===== config.mk =====
export PLATFORM = ihp-sg13g2
export DESIGN_NAME = multiexp_pnt_scl_src_flat
export DESIGN_NICKNAME = d
export VERILOG_FILES = /design/src/rtl/multiexp_pnt_scl_src_pkg.sv /design/src/rtl/multiexp_pnt_scl_src_if.sv /design/src/rtl/multiexp_pnt_scl_src_pnt_scl_ram.sv /design/src/rtl/multiexp_pnt_scl_src.sv /design/src/flat_wrapper.sv
export SDC_FILE = /design/constraint.sdc
export NUM_CORES = 1
export LEC_CHECK = 0
export ABC_AREA = 0
export ABC_CLOCK_PERIOD_IN_PS = 3700
export BUFFER_PORTS_ARGS = -buffer_cell sg13g2_buf_4
export CAP_MARGIN = 25
export CORE_MARGIN = 20
export CORE_UTILIZATION = 52
export CTS_CLUSTER_DIAMETER = 100
export DETAILED_ROUTE_END_ITERATION = 10
export GPL_TIMING_DRIVEN = 0
export PLACE_DENSITY = 0.73
export SYNTH_ARGS = -nofsm -noshare
export SYNTH_HDL_FRONTEND = slang
export SYNTH_HIERARCHICAL = 1
export SYNTH_SLANG_ARGS = --single-unit

===== constraint.sdc =====
create_clock -name i_clk -period 3.7 [get_ports i_clk]
set_clock_uncertainty 0.05 [all_clocks]
set_input_delay 0.37 -clock i_clk [delete_from_list [all_inputs] [get_ports i_clk]]
set_output_delay 0.37 -clock i_clk [all_outputs]
set_load 0.01 [all_outputs]

===== src/rtl/multiexp_pnt_scl_src_pkg.sv =====
// Shared types for the multiexp point/scalar source: default point and scalar types,
// the pair layout carried on the stream, and the mode codes the core decodes from ctl[0].
package multiexp_pnt_scl_src_pkg;

    typedef logic [15:0] fp_t;
    typedef logic [7:0]  fe_t;

    typedef struct packed {
        fp_t pnt;
        fe_t scl;
    } pnt_scl_t;

    localparam logic MODE_NORMAL     = 1'b0;
    localparam logic MODE_SINGLE_ADD = 1'b1;

endpackage


===== src/rtl/multiexp_pnt_scl_src_if.sv =====
// AXI-stream style bundle used for both the pair load path and the replay stream.
interface multiexp_pnt_scl_src_if
    import multiexp_pnt_scl_src_pkg::*;
#(
    parameter int DAT_BITS = $bits(pnt_scl_t),
    parameter int CTL_BITS = 1
);

    logic                val;
    logic                rdy;
    logic                sop;
    logic                eop;
    logic [DAT_BITS-1:0] dat;
    logic [CTL_BITS-1:0] ctl;

    modport master (output val, sop, eop, dat, ctl, input rdy);
    modport slave  (input val, sop, eop, dat, ctl, output rdy);

endinterface


===== src/rtl/multiexp_pnt_scl_src_pnt_scl_ram.sv =====
// Simple dual-port pair storage: one write port, one read port with a registered output
// that holds its value when no read is issued.
module pnt_scl_ram
    import multiexp_pnt_scl_src_pkg::*;
#(
    parameter int WIDTH = $bits(pnt_scl_t),
    parameter int DEPTH = 4,
    parameter int AW    = $clog2(DEPTH)
) (
    input  logic             clk,
    input  logic             we,
    input  logic [AW-1:0]    waddr,
    input  logic [WIDTH-1:0] wdata,
    input  logic             re,
    input  logic [AW-1:0]    raddr,
    output logic [WIDTH-1:0] rdata
);

    logic [WIDTH-1:0] mem [DEPTH];

    always_ff @(posedge clk) begin
        if (we) begin
            mem[waddr] <= wdata;
        end
        if (re) begin
            rdata <= mem[raddr];
        end
    end

endmodule


===== src/rtl/multiexp_pnt_scl_src.sv =====
// Source side of the multiexp point/scalar stream: loads pairs into RAM while idle, then
// replays them as KEY_BITS passes of NUM_IN beats (or one single-add beat) through a 2-entry buffer.
module multiexp_pnt_scl_src
    import multiexp_pnt_scl_src_pkg::*;
#(
    parameter type FP_TYPE  = fp_t,
    parameter type FE_TYPE  = fe_t,
    parameter int  KEY_BITS = 3,
    parameter int  CTL_BITS = 1,
    parameter int  NUM_IN   = 4
) (
    input  logic                   i_clk,
    input  logic                   i_rst_n,
    multiexp_pnt_scl_src_if.slave  i_load_if,
    multiexp_pnt_scl_src_if.master o_pnt_scl_if,
    input  logic                   i_start,
    input  logic                   i_mode,
    output logic                   o_busy,
    output logic                   o_done
);

    localparam int DAT_W = $bits(FP_TYPE) + $bits(FE_TYPE);
    localparam int AW    = $clog2(NUM_IN);
    localparam int PW    = $clog2(KEY_BITS) + 1;

    localparam logic [AW-1:0] LAST_ADDR = AW'(NUM_IN - 1);
    localparam logic [PW-1:0] LAST_PASS = PW'(KEY_BITS - 1);

    localparam logic [1:0] IDLE   = 2'd0;
    localparam logic [1:0] STREAM = 2'd1;
    localparam logic [1:0] DRAIN  = 2'd2;

    logic [1:0]    state;
    logic [AW-1:0] wr_addr;
    logic [AW-1:0] rd_addr;
    logic [PW-1:0] pass_cnt;
    logic          mode;
    logic          busy;
    logic          load_rdy;
    logic          done;

    logic [DAT_W-1:0] ram_q;
    logic             ram_vld;
    logic             ram_sop;
    logic             ram_eop;

    logic [DAT_W-1:0] buf_dat [2];
    logic [1:0]       buf_sop;
    logic [1:0]       buf_eop;
    logic             buf_wp;
    logic             buf_rp;
    logic [1:0]       buf_cnt;

    logic             load_hs;
    logic             rd_en;
    logic             buf_empty;
    logic [1:0]       occ;
    logic             out_val;
    logic             out_hs;
    logic             push;
    logic             pop;
    logic             last_beat;
    logic [DAT_W-1:0] head_dat;
    logic             head_sop;
    logic             head_eop;

    // The RAM output register counts as the in-flight read; a beat leaves it each cycle,
    // either straight onto the stream or into the buffer, so reads are gated on occ alone.
    assign load_hs   = (state == IDLE) && load_rdy && i_load_if.val;
    assign buf_empty = (buf_cnt == 2'd0);
    assign occ       = buf_cnt + 2'(ram_vld);
    assign rd_en     = (state == STREAM) && (occ < 2'd2);
    assign out_val   = !buf_empty || ram_vld;
    assign out_hs    = out_val && o_pnt_scl_if.rdy;
    assign pop       = out_hs && !buf_empty;
    assign push      = ram_vld && !(out_hs && buf_empty);
    assign last_beat = (state == DRAIN) && out_hs && (occ == 2'd1);

    assign head_dat = buf_empty ? ram_q   : buf_dat[buf_rp];
    assign head_sop = buf_empty ? ram_sop : buf_sop[buf_rp];
    assign head_eop = buf_empty ? ram_eop : buf_eop[buf_rp];

    assign o_pnt_scl_if.val = out_val;
    assign o_pnt_scl_if.dat = out_val ? head_dat : '0;
    assign o_pnt_scl_if.sop = out_val && head_sop;
    assign o_pnt_scl_if.eop = out_val && head_eop;
    assign o_pnt_scl_if.ctl = out_val ? CTL_BITS'(mode) : '0;
    assign i_load_if.rdy    = load_rdy;
    assign o_busy           = busy;
    assign o_done           = done;

    pnt_scl_ram #(
        .WIDTH (DAT_W),
        .DEPTH (NUM_IN),
        .AW    (AW)
    ) u_ram (
        .clk   (i_clk),
        .we    (load_hs),
        .waddr (wr_addr),
        .wdata (i_load_if.dat),
        .re    (rd_en),
        .raddr (rd_addr),
        .rdata (ram_q)
    );

    always_ff @(posedge i_clk) begin
        if (!i_rst_n) begin
            state    <= IDLE;
            wr_addr  <= '0;
            rd_addr  <= '0;
            pass_cnt <= '0;
            mode     <= MODE_NORMAL;
            busy     <= 1'b0;
            load_rdy <= 1'b0;
            done     <= 1'b0;
        end else begin
            done <= 1'b0;
            case (state)
                IDLE: begin
                    if (load_hs) begin
                        wr_addr <= (i_load_if.eop || wr_addr == LAST_ADDR) ? '0 : wr_addr + AW'(1);
                    end
                    if (i_start) begin
                        mode     <= i_mode;
                        rd_addr  <= '0;
                        pass_cnt <= '0;
                        busy     <= 1'b1;
                        load_rdy <= 1'b0;
                        state    <= STREAM;
                    end else begin
                        load_rdy <= 1'b1;
                    end
                end
                STREAM: begin
                    if (rd_en) begin
                        if (mode == MODE_SINGLE_ADD) begin
                            state <= DRAIN;
                        end else if (rd_addr == LAST_ADDR) begin
                            rd_addr <= '0;
                            if (pass_cnt == LAST_PASS) begin
                                state <= DRAIN;
                            end else begin
                                pass_cnt <= pass_cnt + PW'(1);
                            end
                        end else begin
                            rd_addr <= rd_addr + AW'(1);
                        end
                    end
                end
                DRAIN: begin
                    // done is raised on the final handshake and the return to IDLE follows it
                    if (done) begin
                        busy     <= 1'b0;
                        load_rdy <= 1'b1;
                        state    <= IDLE;
                    end else if (last_beat) begin
                        done <= 1'b1;
                    end
                end
                default: state <= IDLE;
            endcase
        end
    end

    always_ff @(posedge i_clk) begin
        if (!i_rst_n) begin
            ram_vld <= 1'b0;
            ram_sop <= 1'b0;
            ram_eop <= 1'b0;
        end else begin
            ram_vld <= rd_en;
            if (rd_en) begin
                ram_sop <= (rd_addr == '0);
                ram_eop <= (rd_addr == LAST_ADDR) || (mode == MODE_SINGLE_ADD);
            end
        end
    end

    always_ff @(posedge i_clk) begin
        if (!i_rst_n) begin
            buf_cnt <= 2'd0;
            buf_wp  <= 1'b0;
            buf_rp  <= 1'b0;
            buf_sop <= 2'b00;
            buf_eop <= 2'b00;
        end else begin
            if (push) begin
                buf_sop[buf_wp] <= ram_sop;
                buf_eop[buf_wp] <= ram_eop;
                buf_wp          <= ~buf_wp;
            end
            if (pop) begin
                buf_rp <= ~buf_rp;
            end
            buf_cnt <= buf_cnt + 2'(push) - 2'(pop);
        end
    end

    always_ff @(posedge i_clk) begin
        if (push) begin
            buf_dat[buf_wp] <= ram_q;
        end
    end

endmodule


===== src/flat_wrapper.sv =====
// flat-port wrapper written by rule: the top's interface ports become plain ports
module multiexp_pnt_scl_src_flat import multiexp_pnt_scl_src_pkg::*;
#(
    parameter type FP_TYPE  = fp_t,
    parameter type FE_TYPE  = fe_t,
    parameter int  KEY_BITS = 3,
    parameter int  CTL_BITS = 1,
    parameter int  NUM_IN   = 4
)
  (i_clk, i_rst_n, i_start, i_mode, o_busy, o_done, i_load_if_val, i_load_if_sop, i_load_if_eop, i_load_if_dat, i_load_if_ctl, i_load_if_rdy, o_pnt_scl_if_val, o_pnt_scl_if_sop, o_pnt_scl_if_eop, o_pnt_scl_if_dat, o_pnt_scl_if_ctl, o_pnt_scl_if_rdy);
  multiexp_pnt_scl_src_if #(.DAT_BITS(($bits(pnt_scl_t))), .CTL_BITS(CTL_BITS)) i_load_if_i ();
  multiexp_pnt_scl_src_if #(.DAT_BITS(($bits(pnt_scl_t))), .CTL_BITS(CTL_BITS)) o_pnt_scl_if_i ();
  input  logic i_clk;
  input  logic i_rst_n;
  input  logic i_start;
  input  logic i_mode;
  output logic o_busy;
  output logic o_done;
  input wire logic [$bits(i_load_if_i.val)-1:0] i_load_if_val;
  input wire logic [$bits(i_load_if_i.sop)-1:0] i_load_if_sop;
  input wire logic [$bits(i_load_if_i.eop)-1:0] i_load_if_eop;
  input wire logic [$bits(i_load_if_i.dat)-1:0] i_load_if_dat;
  input wire logic [$bits(i_load_if_i.ctl)-1:0] i_load_if_ctl;
  output wire logic [$bits(i_load_if_i.rdy)-1:0] i_load_if_rdy;
  output wire logic [$bits(o_pnt_scl_if_i.val)-1:0] o_pnt_scl_if_val;
  output wire logic [$bits(o_pnt_scl_if_i.sop)-1:0] o_pnt_scl_if_sop;
  output wire logic [$bits(o_pnt_scl_if_i.eop)-1:0] o_pnt_scl_if_eop;
  output wire logic [$bits(o_pnt_scl_if_i.dat)-1:0] o_pnt_scl_if_dat;
  output wire logic [$bits(o_pnt_scl_if_i.ctl)-1:0] o_pnt_scl_if_ctl;
  input wire logic [$bits(o_pnt_scl_if_i.rdy)-1:0] o_pnt_scl_if_rdy;
  assign i_load_if_i.val = i_load_if_val;
  assign i_load_if_i.sop = i_load_if_sop;
  assign i_load_if_i.eop = i_load_if_eop;
  assign i_load_if_i.dat = i_load_if_dat;
  assign i_load_if_i.ctl = i_load_if_ctl;
  assign i_load_if_rdy = i_load_if_i.rdy;
  assign o_pnt_scl_if_val = o_pnt_scl_if_i.val;
  assign o_pnt_scl_if_sop = o_pnt_scl_if_i.sop;
  assign o_pnt_scl_if_eop = o_pnt_scl_if_i.eop;
  assign o_pnt_scl_if_dat = o_pnt_scl_if_i.dat;
  assign o_pnt_scl_if_ctl = o_pnt_scl_if_i.ctl;
  assign o_pnt_scl_if_i.rdy = o_pnt_scl_if_rdy;
  multiexp_pnt_scl_src #(.FP_TYPE(FP_TYPE), .FE_TYPE(FE_TYPE), .KEY_BITS(KEY_BITS), .CTL_BITS(CTL_BITS), .NUM_IN(NUM_IN)) u_core (.i_clk(i_clk), .i_rst_n(i_rst_n), .i_load_if(i_load_if_i), .o_pnt_scl_if(o_pnt_scl_if_i), .i_start(i_start), .i_mode(i_mode), .o_busy(o_busy), .o_done(o_done));
endmodule

## Word-level counts from Yosys, hierarchy flattened

Memories as Yosys holds them, arrays and structs flattened. A register that Yosys moved wholly into a read port is not among the register bits.
Index checks and enable logic that the tools add are counted.

| cells by class | value |
|---|---|
| $add $sub $neg | 6 |
| $lt $le $gt $ge | 4 |
| equality and inequality tests | 14 |
| multiplexer cells | 45 |
| bitwise operators | 4 |
| reductions and logical operators | 30 |

Operator list:

| operator | count |
|---|---|
| 2-to-1 mux 24 bit | 2 |
| 2-to-1 mux 2 bit | 11 |
| 2-to-1 mux 1 bit | 19 |
| 2-to-1 mux 3 bit | 5 |
| logical AND 1 bit | 12 |
| != test 2 bit (second input constant) | 4 |
| equality test 2 bit (second input constant) | 3 |
| zero test 2 bit | 3 |
| != test 3 x 2 -> 1 bit (second input constant) | 2 |
| one-hot mux 2 bit (3 select lines) | 1 |
| one-hot mux 3 bit (2 select lines) | 1 |
| AND reduction 2 bit | 3 |
| AND reduction 6 bit | 1 |
| AND reduction 5 bit | 1 |
| adder 2 x 1 -> 2 bit | 2 |
| adder 2 x 1 -> 2 bit (second input constant) | 2 |
| bitwise mux 2 bit | 2 |
| equality test 2 x 1 -> 1 bit (second input constant) | 2 |
| less-than comparator 1 x 2 -> 1 bit (second input constant) | 2 |
| != test 2 x 1 -> 1 bit (second input constant) | 2 |
| NOT 1 bit | 4 |
| one-hot mux 1 bit (2 select lines) | 2 |
| one-hot mux 2 bit (2 select lines) | 1 |
| AND reduction 4 bit | 1 |
| other kinds (11) | 15 |

| word-level totals | value |
|---|---|
| bits in registers | 24 |
| memory bits (writable) | 144 |
| input port bits | 33 |
| output and inout bits | 31 |
| logic and storage cells | 121 |
| memories | 2 |

Memories:

| memory | words | bits a word | read ports | clocked after Yosys merged registers in | write ports | line | source |
|---|---|---|---|---|---|---|---|
| u_core.u_ram.mem | 4 | 24 | 1 | 1 | 1 | multiexp_pnt_scl_src_pnt_scl_ram.sv:19 | `logic [WIDTH-1:0] mem [DEPTH];` |
| u_core.buf_dat | 2 | 24 | 1 | 1 | 1 | multiexp_pnt_scl_src.sv:47 | `logic [DAT_W-1:0] buf_dat [2];` |

## Depth between registers and ports, before layout

Gate-level depths: netlist of run 1.

| logic depth | value |
|---|---|
| depth after elaboration | 9 |
| mapped depth | 10 |
| gate-level depth less buffers | 6 |

## Hierarchy

The synthesis of run 1 kept the hierarchy.

By module, submodules not included:

| module | times used | cells an instance | area each (um^2) |
|---|---|---|---|
| pnt_scl_ram | 1 | 372 | 9758.8 |
| multiexp_pnt_scl_src | 1 | 376 | 6834.8 |

## Worst setup path before layout of run 1

Ideal clock, no wire load.

| path | value |
|---|---|
| kind | register to register |
| start point | reg u_core.buf_cnt[0] |
| end point | reg u_core.u_ram.rdata[0], read port of u_core.u_ram.mem |
| library setup time | 0.126 ns |
| data arrival time | 1.164 ns |
| data required time | 3.524 ns |
| slack | 2.359 ns |
| cell stages (with the launch flop) | 11 |
| buffers on the path | 4 |
| period minus slack after synthesis | 1.341 ns |
| cells stage by stage | dfrbpq_1 > buf_8 > nand2_1 > xnor2_1 > nor2_1 > buf_8 > and2_1 > buf_2 > buf_8 > a22oi_1 > o21ai_1 |

| on the way | value |
|---|---|
| longest elaborated chain between the ends | 3 |

Ends and longest elaborated chain:

| what | line | source |
|---|---|---|
| start, declared | multiexp_pnt_scl_src.sv:52 | `logic [1:0] buf_cnt;` |
| start signal, assigned | multiexp_pnt_scl_src.sv:195 | `buf_cnt <= buf_cnt + 2'(push) - 2'(pop);` |
| adder 2 x 1 -> 2 bit | multiexp_pnt_scl_src.sv:71 | `assign occ = buf_cnt + 2'(ram_vld);` |
| less-than comparator 2 bit | multiexp_pnt_scl_src.sv:72 | `assign rd_en = (state == STREAM) && (occ < 2'd2);` |
| logical AND 1 bit | multiexp_pnt_scl_src.sv:72 |  |
| via u_core.rd_en | multiexp_pnt_scl_src.sv:55 | `logic rd_en;` |
| end, declared | multiexp_pnt_scl_src_pnt_scl_ram.sv:16 | `output logic [WIDTH-1:0] rdata` |

The timed path passes the listed nets, and every way through them passes these cells.
A chain may end at the register's enable or synchronous reset.

## Worst setup path after layout of run 1

| path | value |
|---|---|
| start point | reg u_core.buf_cnt[0] |
| end point | out o_pnt_scl_if_dat[3] |

| on the way | value |
|---|---|
| longest elaborated chain between the ends | 4 |
| elaborated cells between the ends (all ways) | 5 |
| those cells by class | mux (2); reduce/logical (3) |

Ends and longest elaborated chain:

| what | line | source |
|---|---|---|
| zero test 2 bit (*) | multiexp_pnt_scl_src.sv:70 | `assign buf_empty = (buf_cnt == 2'd0);` |
| zero test 1 bit | multiexp_pnt_scl_src.sv:73 | `assign out_val = !buf_empty \|\| ram_vld;` |
| logical OR 1 bit | multiexp_pnt_scl_src.sv:73 |  |
| 2-to-1 mux 24 bit (*) | multiexp_pnt_scl_src.sv:84 | `assign o_pnt_scl_if.dat = out_val ? head_dat : '0;` |
| end, declared | flat_wrapper.sv:28 | `output wire logic [$bits(o_pnt_scl_if_i.dat)-1:0] o_pnt_scl_if_dat;` |

Mark *: on every way between the ends. The rest lies on a longest branch, timed or not.

==> results of run 1 <==
[worst max-delay path, stage by stage (launching register included)]
cell and delay (ns):
dfrbpq_1 0.18, buf_8 0.09, nor2_2 0.05, buf_4 0.11, buf_1 0.19, buf_1 0.20, buf_1 0.28, o21ai_1 0.15
buf_4 0.11
[stage by stage]
stage / power [mW] / setup WS (ns) / hold slack [ns] / area (µm²)
2_1_floorplan: 3.98 / 2.36 / 0.233 / 18000
3_3_place_gp: 4.16 / 1.98 / 0.249 / 18900
3_5_place_dp: 4.20 / 1.80 / 0.245 / 19200
4_1_cts: 6.10 / 1.55 / 0.113 / 20700
5_1_grt: 6.29 / 1.39 / 0.0967 / 20700
6_report: 6.07 / 1.55 / 0.132 / 20700
[final cells by class]
| class | count | share of cell area (%) |
|---|---|---|
| inverters | 40 | 1.07 |
| repair buffers | 102 | 5.72 |
| clock buffers | 49 | 7.28 |
| flip-flops and latches | 193 | 45.7 |
| multi-input cells | 463 | 29.4 |
| clock inverters | 1 | 0.0263 |
| tie cells | 193 | 6.78 |
| plain buffers | 50 | 3.98 |
[flip-flops by register name, summed over array words and instances (netlist names), named ones only]
| name | flops |
|---|---|
| u_core/o_done | 1 |
| u_core/wr_addr | 2 |
| u_core/pass_cnt | 3 |
| u_core/buf_wp | 1 |
| u_core/buf_sop | 2 |
| u_core/o_busy | 1 |
| u_core/i_load_if.rdy | 1 |
| u_core/rd_addr | 2 |
| u_core/buf_rp | 1 |
| u_core/buf_eop | 2 |
| u_core/mode | 1 |
| u_core/ram_sop | 1 |
| u_core/buf_dat | 48 |
| u_core/state | 2 |
| u_core/buf_cnt | 2 |
| u_core/u_ram/mem | 96 |
| u_core/u_ram/rdata | 24 |
| u_core/ram_vld | 1 |
| u_core/ram_eop | 1 |
[cells in the mapped netlist, drive strengths merged (4+ instances only)]
| cell type | instances | area (µm²) |
|---|---|---|
| a22oi | 26 | 282 |
| inv | 40 | 221 |
| xnor2 | 4 | 58.1 |
| mux2 | 194 | 3530 |
| nand3 | 37 | 336 |
| nor4 | 6 | 65.3 |
| buf | 50 | 824 |
| o21ai | 68 | 617 |
| dfrbpq | 193 | 9450 |
| nor2 | 14 | 109 |
| a21oi | 46 | 423 |
| nor2b | 30 | 272 |
| nor3 | 6 | 68.9 |
| nand2 | 10 | 76.2 |
| or2 | 5 | 47.2 |
[kinds of logic (layout without fill, tap and decap cells)]
| group | after synthesis | after routing | share of synthesized area [%] |
|---|---|---|---|
| buffers and inverters | 90 | 242 | 6.30 |
| multiplexers | 194 | 194 | 21.3 |
| XOR/XNOR | 5 | 5 | 0.437 |
| AND/OR/NAND/NOR | 123 | 123 | 6.90 |
| AO/OA/AOI/OAI | 141 | 141 | 8.04 |
| flip-flops | 193 | 193 | 57.0 |
| other | 2 | 193 | 0.0875 |
[worst paths after layout]
path | to | slack (ns) | cells after the start
worst max-delay path | o_pnt_scl_if_dat[3] | 1.55 | 8
worst min register to register | u_core/buf_eop[0] | 0.26 | 2
worst min-delay path | u_core/o_busy | 0.13 | 2
worst max register to register | u_core/u_ram/rdata[1] | 1.80 | 12
[routing by layer]
metal | global-route usage (%) | wire, µm | vias to the layer above
Metal1 | - | - | 3310
Metal2 | 18.9 | 14500 | 2720
Metal3 | 13.9 | 13500 | 65
Metal4 | 0.0737 | 327 | 0
Metal5 | 0 | 0 | -
[power breakdown]
group	switching, mW	internal [mW]	total (mW)
combinational	0.258	0.378	0.636
clock	0.622	1.28	1.91
sequential	0.169	3.36	3.53
total	1.05	5.03	6.07
==> flow_summary.html, run 1 <==
<table>
<tr><th>Metric</th><th>Value</th></tr>
<tr><th colspan="2">Cells and area</th></tr>
<tr><td>Commonest cells after routing, fill and taps aside</td><td>193 x dfrbpq_1, 193 x tiehi, 190 x mux2_1, 70 x buf_4, 68 x o21ai_1</td></tr>
<tr><td>Share of cells above drive strength 1</td><td>14.1%</td></tr>
<tr><td>Filler cell count</td><td>1468</td></tr>
<tr><td>Diode insertion count for antenna repair</td><td>0</td></tr>
<tr><td>Area of the multi-input gates</td><td>0.00608 mm²</td></tr>
<tr><td>Area growth from synthesis to layout</td><td>24.6%</td></tr>
<tr><td>Final core utilization</td><td>66.8%</td></tr>
<tr><td>Layout net count</td><td>1125</td></tr>
<tr><td>Final Non-Filler Cells</td><td>1091</td></tr>
<tr><td>Area of all sequential standard cells</td><td>0.00945 mm²</td></tr>
<tr><th colspan="2">Worst setup path</th></tr>
<tr><td>Worst path arrival time</td><td>1.73 ns</td></tr>
<tr><td>Nature of the critical path endpoint</td><td>primary output</td></tr>
<tr><td>Launch point of the worst reg-to-reg path</td><td>u_core/buf_cnt[0]</td></tr>
<tr><td>Element type at the critical path start</td><td>flip-flop</td></tr>
<tr><td>Critical path required time</td><td>3.28 ns</td></tr>
<tr><td>Peak fanout along the critical path</td><td>8</td></tr>
<tr><td>Crit Path Class</td><td>reg2out</td></tr>
<tr><td>Worst setup path startpoint</td><td>u_core/buf_cnt[0]</td></tr>
<tr><th colspan="2">Floorplan</th></tr>
<tr><td>Number of core rows</td><td>46</td></tr>
<tr><td>CORE AREA</td><td>0.0310 mm²</td></tr>
<tr><td>Tapcell count</td><td>0</td></tr>
<tr><td>Y dimension of the die</td><td>219 µm</td></tr>
<tr><td>Initial Util</td><td>53.6%</td></tr>
<tr><td>Number of top-level pins</td><td>64</td></tr>
<tr><td>Die X-Extent</td><td>219 µm</td></tr>
<tr><td>Die area</td><td>0.0478 mm²</td></tr>
<tr><th colspan="2">Clocking</th></tr>
<tr><td>Maximum buffer depth of the clock tree</td><td>3</td></tr>
<tr><td>Worst-path clk slew</td><td>0.03 ns</td></tr>
<tr><td>Insertion delay to the later sink of the worst-skew pair</td><td>0.38 ns</td></tr>
<tr><td>Clock tree from TritonCTS</td><td>built</td></tr>
<tr><td>Total CTS buffers</td><td>49</td></tr>
<tr><td>Count of buffers added by post-CTS timing repair for setup</td><td>0</td></tr>
<tr><td>Number of buffers inserted for hold repair after clock tree synthesis</td><td>0</td></tr>
<tr><td># resized after CTS</td><td>0</td></tr>
<tr><td>H-tree depth</td><td>5</td></tr>
<tr><td>Master cell of the clock root buffer</td><td>buf_8</td></tr>
<tr><td>Sink Count</td><td>193</td></tr>
<tr><th colspan="2">Timing</th></tr>
<tr><td>Period utilisation layout</td><td>58.1%</td></tr>
<tr><td>Total count of hold-check failures in the final report</td><td>0</td></tr>
<tr><td>Max Clk Rate</td><td>465 MHz</td></tr>
<tr><td>Measured slew at the worst slew-check pin</td><td>0.353 ns</td></tr>
<tr><td>Number of max-fanout violations in the final report</td><td>1</td></tr>
<tr><td>Setup-violating endpoint count in the final report</td><td>0</td></tr>
<tr><td>Post-route minimum period</td><td>2.15 ns</td></tr>
<tr><td>Sum of negative setup slack</td><td>0 ns</td></tr>
<tr><td>Remaining max-slew budget at the tightest pin</td><td>85.9%</td></tr>
<tr><td>Final number of max-transition violations</td><td>0</td></tr>
<tr><td>RSZ-0062 raised after global routing</td><td>no</td></tr>
<tr><th colspan="2">GRT</th></tr>
<tr><td>Wire length of the first global-routing pass</td><td>44400 µm</td></tr>
<tr><td>Pin count of the biggest net entering global routing</td><td>17</td></tr>
<tr><td>Initial antenna violation count</td><td>0</td></tr>
<tr><td>GRT Residual Overflow</td><td>0</td></tr>
<tr><td>Combined global-route utilization of all metal layers</td><td>8.10%</td></tr>
<tr><td>Vias in the first global route</td><td>6707</td></tr>
<tr><th colspan="2">Detailed routing</th></tr>
<tr><td>Detail Route Antenna Nets</td><td>0</td></tr>
<tr><td>Average wire length per cell after detail routing</td><td>25.9 µm</td></tr>
<tr><td>Total wire length after detailed routing</td><td>28200 µm</td></tr>
<tr><td>First-iteration detailed-routing DRC count</td><td>271</td></tr>
<tr><td>Count of unresolved DRC violations after routing</td><td>0</td></tr>
<tr><td>Total via count after detailed routing</td><td>6095</td></tr>
<tr><td>Per-cell via count in the routed design</td><td>5.59</td></tr>
<tr><td>Number of detailed-routing iterations run before antenna repair</td><td>4</td></tr>
<tr><th colspan="2">Pwr</th></tr>
<tr><td>Leak pwr</td><td>787 nW</td></tr>
<tr><td>IR Drop Worst-Case VDD</td><td>0.00557 V</td></tr>
<tr><td>Pwr/cell area</td><td>294 mW/mm²</td></tr>
<tr><th colspan="2">Logic synthesis</th></tr>
<tr><td>Post-synth design cell area</td><td>0.0166 mm²</td></tr>
<tr><td>YS warnings</td><td>5</td></tr>
<tr><td>Syn Inst Count</td><td>748</td></tr>
<tr><td>Synthesized area per cell</td><td>22.2 µm²</td></tr>
<tr><td>Synth Register Bits</td><td>193</td></tr>
<tr><td>Count of unique library cells instantiated by Yosys</td><td>36</td></tr>
<tr><td>Sequential cell area fraction in the yosys report</td><td>57.0%</td></tr>
<tr><td>Predominant post-synthesis flop cell</td><td>dfrbpq_1</td></tr>
<tr><th colspan="2">Run status</th></tr>
<tr><td>Failing checks</td><td>max-fanout violations</td></tr>
<tr><td>Status</td><td>finished with violations</td></tr>
<tr><th colspan="2">Place</th></tr>
<tr><td>Number of instances in the placed design</td><td>1041</td></tr>
<tr><td>Routability Congestion</td><td>0.489</td></tr>
<tr><td>Detailed placer's ending HPWL</td><td>21400 µm</td></tr>
<tr><td>Count of buffers inserted at the top-level ports</td><td>61</td></tr>
<tr><th colspan="2">Min path</th></tr>
<tr><td>Class of the tightest hold or removal check</td><td>in2reg</td></tr>
<tr><td>Hold Startpoint</td><td>i_rst_n</td></tr>
<tr><th colspan="2">Flow run</th></tr>
<tr><td>Number of max-cap violations</td><td>0</td></tr>
</table>
Power figures use the tool's default switching activity.
==> run 2: changes to the inputs <==
Settings changed: ABC_AREA 0 to 1, ABC_CLOCK_PERIOD_IN_PS 3700 to 1770, PLACE_DENSITY 0.73 to 0.75.
Clock period 3.7 ns to 1.77 ns, I/O delays scaled along.
==> flow_summary.html, run 2 <==
<table>
<tr><th>Metric</th><th>Value</th></tr>
<tr><th colspan="2">Run status</th></tr>
<tr><td>Status</td><td>finished with violations</td></tr>
<tr><td>Failing checks</td><td>max-fanout violations</td></tr>
<tr><th colspan="2">Detailed routing</th></tr>
<tr><td>Average wire length per cell after detail routing</td><td>23.0 µm</td></tr>
<tr><td>Count of unresolved DRC violations after routing</td><td>0</td></tr>
<tr><td>Number of detailed-routing iterations run before antenna repair</td><td>5</td></tr>
<tr><td>Per-cell via count in the routed design</td><td>5.37</td></tr>
<tr><td>Total wire length after detailed routing</td><td>35300 µm</td></tr>
<tr><td>Detail Route Antenna Nets</td><td>0</td></tr>
<tr><td>Total via count after detailed routing</td><td>8257</td></tr>
<tr><td>First-iteration detailed-routing DRC count</td><td>466</td></tr>
<tr><th colspan="2">Worst setup path</th></tr>
<tr><td>Launch point of the worst reg-to-reg path</td><td>u_core/state[0]</td></tr>
<tr><td>Critical path required time</td><td>1.54 ns</td></tr>
<tr><td>Crit Path Class</td><td>reg2out</td></tr>
<tr><td>Register-to-Register Setup Slack</td><td>0.13 ns</td></tr>
<tr><td>Worst reg-to-reg path cell count</td><td>10</td></tr>
<tr><td>Nature of the critical path endpoint</td><td>primary output</td></tr>
<tr><td>Worst path arrival time</td><td>1.43 ns</td></tr>
<tr><td>Peak fanout along the critical path</td><td>8</td></tr>
<tr><td>Worst flop-to-flop path endpoint</td><td>u_core/u_ram/mem[0][13]</td></tr>
<tr><td>Element type at the critical path start</td><td>flip-flop</td></tr>
<tr><th colspan="2">Cells and area</th></tr>
<tr><td>Diode insertion count for antenna repair</td><td>0</td></tr>
<tr><td>Commonest cells after routing, fill and taps aside</td><td>329 x nand2_1, 193 x tiehi, 192 x dfrbpq_1, 181 x o21ai_1, 115 x inv_1</td></tr>
<tr><td>Share of cells above drive strength 1</td><td>13.3%</td></tr>
<tr><td>Max reg flops</td><td>96</td></tr>
<tr><td>Largest registers</td><td>u_core/u_ram/mem: 96 flops, u_core/buf_dat: 48 flops, u_core/u_ram/rdata: 24 flops</td></tr>
<tr><td>Leading cell type in the layout, fill and taps excluded</td><td>nand2_1</td></tr>
<tr><td>Area growth from synthesis to layout</td><td>27.2%</td></tr>
<tr><td>Layout net count</td><td>1572</td></tr>
<tr><td>Final Non-Filler Cells</td><td>1538</td></tr>
<tr><td>Register with the highest flop count</td><td>u_core/u_ram/mem</td></tr>
<tr><th colspan="2">Timing</th></tr>
<tr><td>Final number of max-transition violations</td><td>0</td></tr>
<tr><td>Period utilisation layout</td><td>93.7%</td></tr>
<tr><td>Total count of hold-check failures in the final report</td><td>0</td></tr>
<tr><td>Sum of negative setup slack</td><td>0 ns</td></tr>
<tr><td>Post-route minimum period</td><td>1.66 ns</td></tr>
<tr><td>Remaining max-slew budget at the tightest pin</td><td>89.9%</td></tr>
<tr><td>Measured slew at the worst slew-check pin</td><td>0.254 ns</td></tr>
<tr><td>Number of max-fanout violations in the final report</td><td>1</td></tr>
<tr><td>Max Clk Rate</td><td>603 MHz</td></tr>
<tr><td>Setup-violating endpoint count in the final report</td><td>0</td></tr>
<tr><th colspan="2">GRT</th></tr>
<tr><td>Vias in the first global route</td><td>8360</td></tr>
<tr><td>GRT Residual Overflow</td><td>0</td></tr>
<tr><td>Initial antenna violation count</td><td>0</td></tr>
<tr><td>Wire length of the first global-routing pass</td><td>54500 µm</td></tr>
<tr><td>Pin count of the biggest net entering global routing</td><td>17</td></tr>
<tr><td>Combined global-route utilization of all metal layers</td><td>9.55%</td></tr>
<tr><th colspan="2">Min path</th></tr>
<tr><td>Hold Startpoint</td><td>o_pnt_scl_if_rdy</td></tr>
<tr><td>Destination of the worst hold path</td><td>u_core/buf_cnt[1]</td></tr>
<tr><td>Number of instances on the worst hold path</td><td>4</td></tr>
<tr><td>Class of the tightest hold or removal check</td><td>in2reg</td></tr>
<tr><th colspan="2">Pwr</th></tr>
<tr><td>Fraction of power spent switching nets</td><td>20.6%</td></tr>
<tr><td>IR Drop Worst-Case VDD</td><td>0.0117 V</td></tr>
<tr><td>Share of power burned in combinational logic</td><td>14.7%</td></tr>
<tr><td>Pwr/cell area</td><td>605 mW/mm²</td></tr>
<tr><td>Int Pwr</td><td>10.6 mW</td></tr>
<tr><td>Fraction of power consumed by the clock network</td><td>30.0%</td></tr>
<tr><td>P_sw</td><td>2.75 mW</td></tr>
<tr><td>Sequential share of power</td><td>55.3%</td></tr>
<tr><td>Leak pwr</td><td>777 nW</td></tr>
<tr><th colspan="2">Floorplan</th></tr>
<tr><td>Die X-Extent</td><td>223 µm</td></tr>
<tr><td>Initial Util</td><td>53.6%</td></tr>
<tr><td>Die area</td><td>0.0496 mm²</td></tr>
<tr><td>CORE AREA</td><td>0.0324 mm²</td></tr>
<tr><td>Y dimension of the die</td><td>223 µm</td></tr>
<tr><td>Number of top-level pins</td><td>64</td></tr>
<tr><td>Number of core rows</td><td>47</td></tr>
<tr><td>Tapcell count</td><td>0</td></tr>
<tr><th colspan="2">Clocking</th></tr>
<tr><td>Clock tree from TritonCTS</td><td>built</td></tr>
<tr><td>Sink Count</td><td>193</td></tr>
<tr><td>Master cell of the clock root buffer</td><td>buf_8</td></tr>
<tr><td>H-tree depth</td><td>5</td></tr>
<tr><td>Total CTS buffers</td><td>49</td></tr>
<tr><td>Insertion delay to the later sink of the worst-skew pair</td><td>0.37 ns</td></tr>
<tr><td>Maximum buffer depth of the clock tree</td><td>3</td></tr>
<tr><td>Worst-path clk slew</td><td>0.03 ns</td></tr>
<tr><th colspan="2">Logic synthesis</th></tr>
<tr><td>Area share of the largest cell type after synthesis</td><td>54.4%</td></tr>
<tr><td>Predominant post-synthesis flop cell</td><td>dfrbpq_1</td></tr>
<tr><td>Synthesized area per cell</td><td>15.2 µm²</td></tr>
<tr><td>Largest cells by area after synthesis</td><td>dfrbpq_1 54%, nand2_1 14%, o21ai_1 9.5%, nand2b_1 3.9%, inv_1 3.7%</td></tr>
<tr><td>Largest area contributor in the synthesized netlist</td><td>dfrbpq_1</td></tr>
<tr><td>Most instantiated library cell after synthesis</td><td>nand2_1</td></tr>
<tr><td>Sequential cell area fraction in the yosys report</td><td>54.4%</td></tr>
<tr><td>Synth Register Bits</td><td>193</td></tr>
<tr><td>Syn Inst Count</td><td>1145</td></tr>
<tr><td>YS warnings</td><td>5</td></tr>
<tr><td>Count of unique library cells instantiated by Yosys</td><td>27</td></tr>
<tr><td>Post-synth design cell area</td><td>0.0174 mm²</td></tr>
<tr><td>Most used standard cells in the synthesized netlist</td><td>329 x nand2_1, 193 x dfrbpq_1, 181 x o21ai_1, 117 x inv_1, 74 x nand2b_1</td></tr>
<tr><th colspan="2">Place</th></tr>
<tr><td>Count of buffers inserted at the top-level ports</td><td>60</td></tr>
<tr><td>Routability Congestion</td><td>0.478</td></tr>
<tr><td>Number of instances in the placed design</td><td>1454</td></tr>
<tr><td>Detailed placer's ending HPWL</td><td>26500 µm</td></tr>
<tr><th colspan="2">Flow run</th></tr>
<tr><td>Number of max-cap violations</td><td>0</td></tr>
</table>
==> run 2: cell types whose count changed in the layout (fill, tap and decap cells not counted), moves of 29 or more <==
cell / previous run / this run
mux2_1: 190 / 0
nand2_1: 9 / 329
nand2b_1: 3 / 74
o21ai_1: 68 / 181
nor2_1: 12 / 41
buf_2: 2 / 35
inv_1: 39 / 115
==> run 2: layout make-up <==
| class | count | area [µm²] |
|---|---|---|
| Timing Repair Buffer | 152 | 1820 |
| Fill cell | 1626 | 10300 |
| Sequential cell | 193 | 9460 |
| Tie cell | 193 | 1400 |
| Inverter | 123 | 686 |
| Multi-Input combinational cell | 762 | 6310 |
| Clock buffer | 49 | 1500 |
| Buffer | 65 | 913 |
| Clock inverter | 1 | 5.44 |
==> run 2: critical path: stages (launching register included) <==
cell and delay (ns):
dfrbpq_1 0.21, nor2_2 0.10, buf_1 0.09, inv_2 0.07, buf_2 0.12, buf_4 0.13
nand3_1 0.10, o21ai_1 0.09, buf_4 0.15
==> run 2: worst max path at each step <==
| stage | to | start | depth (start not counted) | slack (ns) |
|---|---|---|---|---|
| finish | o_pnt_scl_if_dat[12] | u_core/buf_cnt[1] | 8 | 0.11 |
| global route | o_pnt_scl_if_dat[7] | u_core/buf_cnt[1] | 7 | -0.003 |
| CTS | o_pnt_scl_if_dat[12] | flip-flop | 8 | 0.001 |
| detailed placement | u_core/u_ram/mem[0][13] | u_core/state[0] | 10 | -0.12 |
| global placement | u_core/u_ram/mem[2][22] | u_core/state[0] | 8 | 0.39 |
| floorplan | u_core/u_ram/mem[0][10] | u_core/state[0] | 8 | 0.62 |
==> run 2: power by group through the flow <==
| stage | clock, mW | sequential, mW | combinational (mW) |
|---|---|---|---|
| 2_1_floorplan | 0 | 7.36 | 1.32 |
| 3_3_place_gp | 0 | 7.42 | 1.79 |
| 3_5_place_dp | 0 | 7.44 | 1.89 |
| 4_1_cts | 4.04 | 7.39 | 1.95 |
| 5_1_grt | 4.22 | 7.46 | 2.22 |
| 6_report | 4.01 | 7.39 | 1.97 |
==> run 2: cells by family after synthesis <==
logic type	after synthesis	synth area share, %
buffers and inverters	188	9.15
and+or+nand+nor	554	25.4
AOI/OAI and AO/OA	207	10.9
other	2	0.0836
DFF	193	54.4
xor gates and xnor gates	1	0.0836
==> run 2: stage by stage <==
step | setup WS, ns | hold slack [ns] | utilization (%) | power (mW) | area, µm²
after CTS | 0.00111 | 0.00000339 | 67.9 | 13.4 | 22000
after global placement | 0.387 | 0.224 | 60.6 | 9.21 | 19600
after detailed placement | -0.119 | 0.228 | 61.9 | 9.33 | 20000
after global routing | -0.00341 | 0.00516 | 68.2 | 13.9 | 22100
after floorplan | 0.624 | 0.214 | - | 8.68 | 18800
final | 0.112 | 0.0201 | 68.2 | 13.4 | 22100
==> run 2: what timing repair did <==
action                                 in CTS  in global routing
setup endpoints to repair                  67                 83
hold buffers                               25                  1
endpoints found under the hold margin      93                  1
pin swaps                                   1                  4
setup buffers                               2                  6
resized for setup                           6                 19
==> run 2: metal layers <==
layer	global-route usage, %	wire length [µm]
Metal2	24.5	19000
Metal3	14.6	14900
Metal4	0.107	1380
Metal5	0	17
==> run 3: changes to the inputs <==
Settings changed: ABC_AREA 1 to not set, MAX_ROUTING_LAYER set to Metal4, PLACE_DENSITY 0.75 to 0.76.
==> flow_summary.html, run 3 (synthesis gave the netlist of run 1 again) <==
<table>
<tr><th>Metric</th><th>Value</th></tr>
<tr><th colspan="2">Timing</th></tr>
<tr><td>Final number of max-transition violations</td><td>0</td></tr>
<tr><td>Hold Worst Slack</td><td>0.188 ns</td></tr>
<tr><td>Period utilisation layout</td><td>94.5%</td></tr>
<tr><td>Post-route minimum period</td><td>1.67 ns</td></tr>
<tr><td>Max Clk Rate</td><td>598 MHz</td></tr>
<tr><td>Total count of hold-check failures in the final report</td><td>0</td></tr>
<tr><td>Measured slew at the worst slew-check pin</td><td>0.311 ns</td></tr>
<tr><td>RSZ-0062 raised after global routing</td><td>no</td></tr>
<tr><td>Sum of negative setup slack</td><td>0 ns</td></tr>
<tr><td>Number of max-fanout violations in the final report</td><td>1</td></tr>
<tr><td>Setup-violating endpoint count in the final report</td><td>0</td></tr>
<tr><td>Remaining max-slew budget at the tightest pin</td><td>87.6%</td></tr>
<tr><th colspan="2">Place</th></tr>
<tr><td>Routability Congestion</td><td>0.609</td></tr>
<tr><td>Detailed placer's ending HPWL</td><td>22100 µm</td></tr>
<tr><td>Count of buffers inserted at the top-level ports</td><td>61</td></tr>
<tr><th colspan="2">GRT</th></tr>
<tr><td>GRT Residual Overflow</td><td>0</td></tr>
<tr><td>Pin count of the biggest net entering global routing</td><td>17</td></tr>
<tr><td>Vias in the first global route</td><td>6823</td></tr>
<tr><td>Initial antenna violation count</td><td>0</td></tr>
<tr><td>Combined global-route utilization of all metal layers</td><td>11.5%</td></tr>
<tr><td>Wire length of the first global-routing pass</td><td>45800 µm</td></tr>
<tr><th colspan="2">Min path</th></tr>
<tr><td>Hold Startpoint</td><td>i_load_if_val</td></tr>
<tr><td>Class of the tightest hold or removal check</td><td>in2reg</td></tr>
<tr><td>Destination of the worst hold path</td><td>u_core/wr_addr[0]</td></tr>
<tr><td>Number of instances on the worst hold path</td><td>5</td></tr>
<tr><th colspan="2">Worst setup path</th></tr>
<tr><td>Critical path required time</td><td>1.97 ns</td></tr>
<tr><td>Nature of the critical path endpoint</td><td>flip-flop</td></tr>
<tr><td>Peak fanout along the critical path</td><td>8</td></tr>
<tr><td>Worst reg-to-reg path cell count</td><td>12</td></tr>
<tr><td>Worst flop-to-flop path endpoint</td><td>u_core/u_ram/rdata[9]</td></tr>
<tr><td>Crit Path Class</td><td>reg2reg</td></tr>
<tr><td>Element type at the critical path start</td><td>flip-flop</td></tr>
<tr><td>Standard cell with the maximum stage delay on the critical path</td><td>dfrbpq_1</td></tr>
<tr><td>Most Frequent Cell on Critical Path</td><td>buf_8</td></tr>
<tr><td>Launch point of the worst reg-to-reg path</td><td>u_core/buf_cnt[0]</td></tr>
<tr><td>Cell chain of the critical path</td><td>buf_8 -&gt; nand2_1 -&gt; xnor2_1 -&gt; buf_4 -&gt; nor2_2 -&gt; buf_8 -&gt; and2_1 -&gt; buf_2 -&gt; buf_8 -&gt; buf_2 -&gt; a22oi_1 -&gt; o21ai_1</td></tr>
<tr><td>Register-to-Register Setup Slack</td><td>0.1 ns</td></tr>
<tr><td>Largest stage delay on the critical path</td><td>0.19 ns</td></tr>
<tr><td>Worst path arrival time</td><td>1.87 ns</td></tr>
<tr><th colspan="2">Cells and area</th></tr>
<tr><td>Diode insertion count for antenna repair</td><td>0</td></tr>
<tr><td>Leading cell type in the layout, fill and taps excluded</td><td>tiehi</td></tr>
<tr><td>Commonest cells after routing, fill and taps aside</td><td>193 x tiehi, 192 x dfrbpq_1, 190 x mux2_1, 81 x buf_4, 68 x o21ai_1</td></tr>
<tr><td>Share of cells above drive strength 1</td><td>16.0%</td></tr>
<tr><td>Layout net count</td><td>1156</td></tr>
<tr><td>Largest registers</td><td>u_core/u_ram/mem: 96 flops, u_core/buf_dat: 48 flops, u_core/u_ram/rdata: 24 flops</td></tr>
<tr><td>Register with the highest flop count</td><td>u_core/u_ram/mem</td></tr>
<tr><td>Area growth from synthesis to layout</td><td>28.4%</td></tr>
<tr><td>Max reg flops</td><td>96</td></tr>
<tr><td>Filler cell count</td><td>1385</td></tr>
<tr><th colspan="2">Detailed routing</th></tr>
<tr><td>Count of unresolved DRC violations after routing</td><td>0</td></tr>
<tr><td>Average wire length per cell after detail routing</td><td>26.2 µm</td></tr>
<tr><td>Total via count after detailed routing</td><td>6301</td></tr>
<tr><td>Per-cell via count in the routed design</td><td>5.62</td></tr>
<tr><td>Detail Route Antenna Nets</td><td>0</td></tr>
<tr><td>Metal2 wire length</td><td>15100 µm</td></tr>
<tr><td>Max layer used</td><td>Metal4</td></tr>
<tr><td>Number of detailed-routing iterations run before antenna repair</td><td>4</td></tr>
<tr><td>WL Metal4</td><td>665 µm</td></tr>
<tr><td>First-iteration detailed-routing DRC count</td><td>317</td></tr>
<tr><td>Total wire length after detailed routing</td><td>29400 µm</td></tr>
<tr><td>Routed length on Metal3</td><td>13600 µm</td></tr>
<tr><th colspan="2">Floorplan</th></tr>
<tr><td>Initial Util</td><td>53.6%</td></tr>
<tr><td>Tapcell count</td><td>0</td></tr>
<tr><td>Number of core rows</td><td>46</td></tr>
<tr><td>Y dimension of the die</td><td>219 µm</td></tr>
<tr><td>CORE AREA</td><td>0.0310 mm²</td></tr>
<tr><td>Die area</td><td>0.0478 mm²</td></tr>
<tr><td>Number of top-level pins</td><td>64</td></tr>
<tr><td>Die X-Extent</td><td>219 µm</td></tr>
<tr><th colspan="2">Pwr</th></tr>
<tr><td>Pwr/cell area</td><td>600 mW/mm²</td></tr>
<tr><td>Leak pwr</td><td>771 nW</td></tr>
<tr><td>IR Drop Worst-Case VDD</td><td>0.00575 V</td></tr>
<tr><th colspan="2">Clocking</th></tr>
<tr><td>Maximum buffer depth of the clock tree</td><td>3</td></tr>
<tr><td>Clock tree from TritonCTS</td><td>built</td></tr>
<tr><td>Master cell of the clock root buffer</td><td>buf_8</td></tr>
<tr><td>H-tree depth</td><td>5</td></tr>
<tr><td>Worst-path clk slew</td><td>0.03 ns</td></tr>
<tr><td>Insertion delay to the later sink of the worst-skew pair</td><td>0.38 ns</td></tr>
<tr><td>Sink Count</td><td>193</td></tr>
<tr><td>Total CTS buffers</td><td>49</td></tr>
<tr><th colspan="2">Flow run</th></tr>
<tr><td>Number of max-cap violations</td><td>0</td></tr>
<tr><th colspan="2">Run status</th></tr>
<tr><td>Failing checks</td><td>max-fanout violations</td></tr>
<tr><td>Status</td><td>finished with violations</td></tr>
</table>
-- run 3: cell count changes in the layout (fill, tap and decap cells not counted), sizes merged, moves of 20 or more --
cell and delta:
nand2 -329, mux2 +194, o21ai -113, inv -83, nand2b -71, buf -39
nor2 -29, a22oi +26, a21oi +22, nand3 -20
-- run 3: how the worst max path moves through the flow --
stage / startpoint / to / slack [ns] / depth (start not counted)
floorplan: u_core/buf_cnt[0] / u_core/u_ram/rdata[0] / 0.43 / 10
global placement: u_core/buf_cnt[0] / u_core/u_ram/rdata[1] / 0.13 / 10
detailed placement: u_core/buf_cnt[0] / u_core/u_ram/rdata[9] / -0.11 / 12
CTS: u_core/buf_cnt[0] / u_core/u_ram/rdata[19] / 0.007 / 12
global route: u_core/buf_cnt[0] / o_pnt_scl_if_dat[17] / 0.0006 / 9
finish: u_core/buf_cnt[0] / u_core/u_ram/rdata[9] / 0.1 / 12
-- run 3: layout make-up --
type	instances	area (µm²)	share of cell area, %
inverters	40	221	1.04
clock inverters	1	5.44	0.0255
plain buffers	49	831	3.90
tie cells	193	1400	6.57
clock buffers	49	1500	7.06
repair buffers	134	1810	8.50
multi-input cells	463	6080	28.5
flip-flops and latches	193	9460	44.4
-- run 3: per-stage QoR --
| step | cells | instance area (µm²) | util [%] | total power, mW | worst slack, ns |
|---|---|---|---|---|---|
| global placement | 1000 | 18900 | 60.9 | 8.68 | 0.133 |
| detailed placement | 1041 | 19200 | 61.9 | 8.77 | -0.111 |
| CTS | 1122 | 21300 | 68.7 | 12.8 | 0.00679 |
| finish | 1122 | 21300 | 68.8 | 12.8 | 0.0976 |
| floorplan | 939 | 18000 | - | 8.31 | 0.429 |
| global route | 1122 | 21300 | 68.8 | 13.2 | 0.000643 |
-- run 3: layer usage --
layer | track usage, % | vias to the layer above
Metal5 | - | -
Metal4 | 0.166 | 0
Metal3 | 13.6 | 119
Metal2 | 20.1 | 2821
Metal1 | - | 3361
-- run 3: what timing repair did --
item | 4_1_cts | 5_1_grt
endpoints found under the hold margin | 104 | 0
setup buffers | 0 | 1
gates cloned | 0 | 0
setup endpoints to repair | 42 | 34
hold buffers | 31 | 0
gates resized for setup | 29 | 11
pin swaps | 3 | 4
-- run 3: power by group --
part | switching [mW] | total, mW | internal (mW)
Clock | 1.33 | 4.01 | 2.68
Sequential | 0.363 | 7.39 | 7.03
Combinational | 0.552 | 1.39 | 0.838
Total | 2.24 | 12.8 | 10.6
-- run 3: critical path, delay by kind of cell, from the launching register on --
kind                      cells  cell delay [ns]
and+or+nand+nor               3             0.21
AOI/OAI and AO/OA             2             0.24
DFF                           1             0.19
buffers and inverters         6             0.70
xor gates and xnor gates      1             0.17
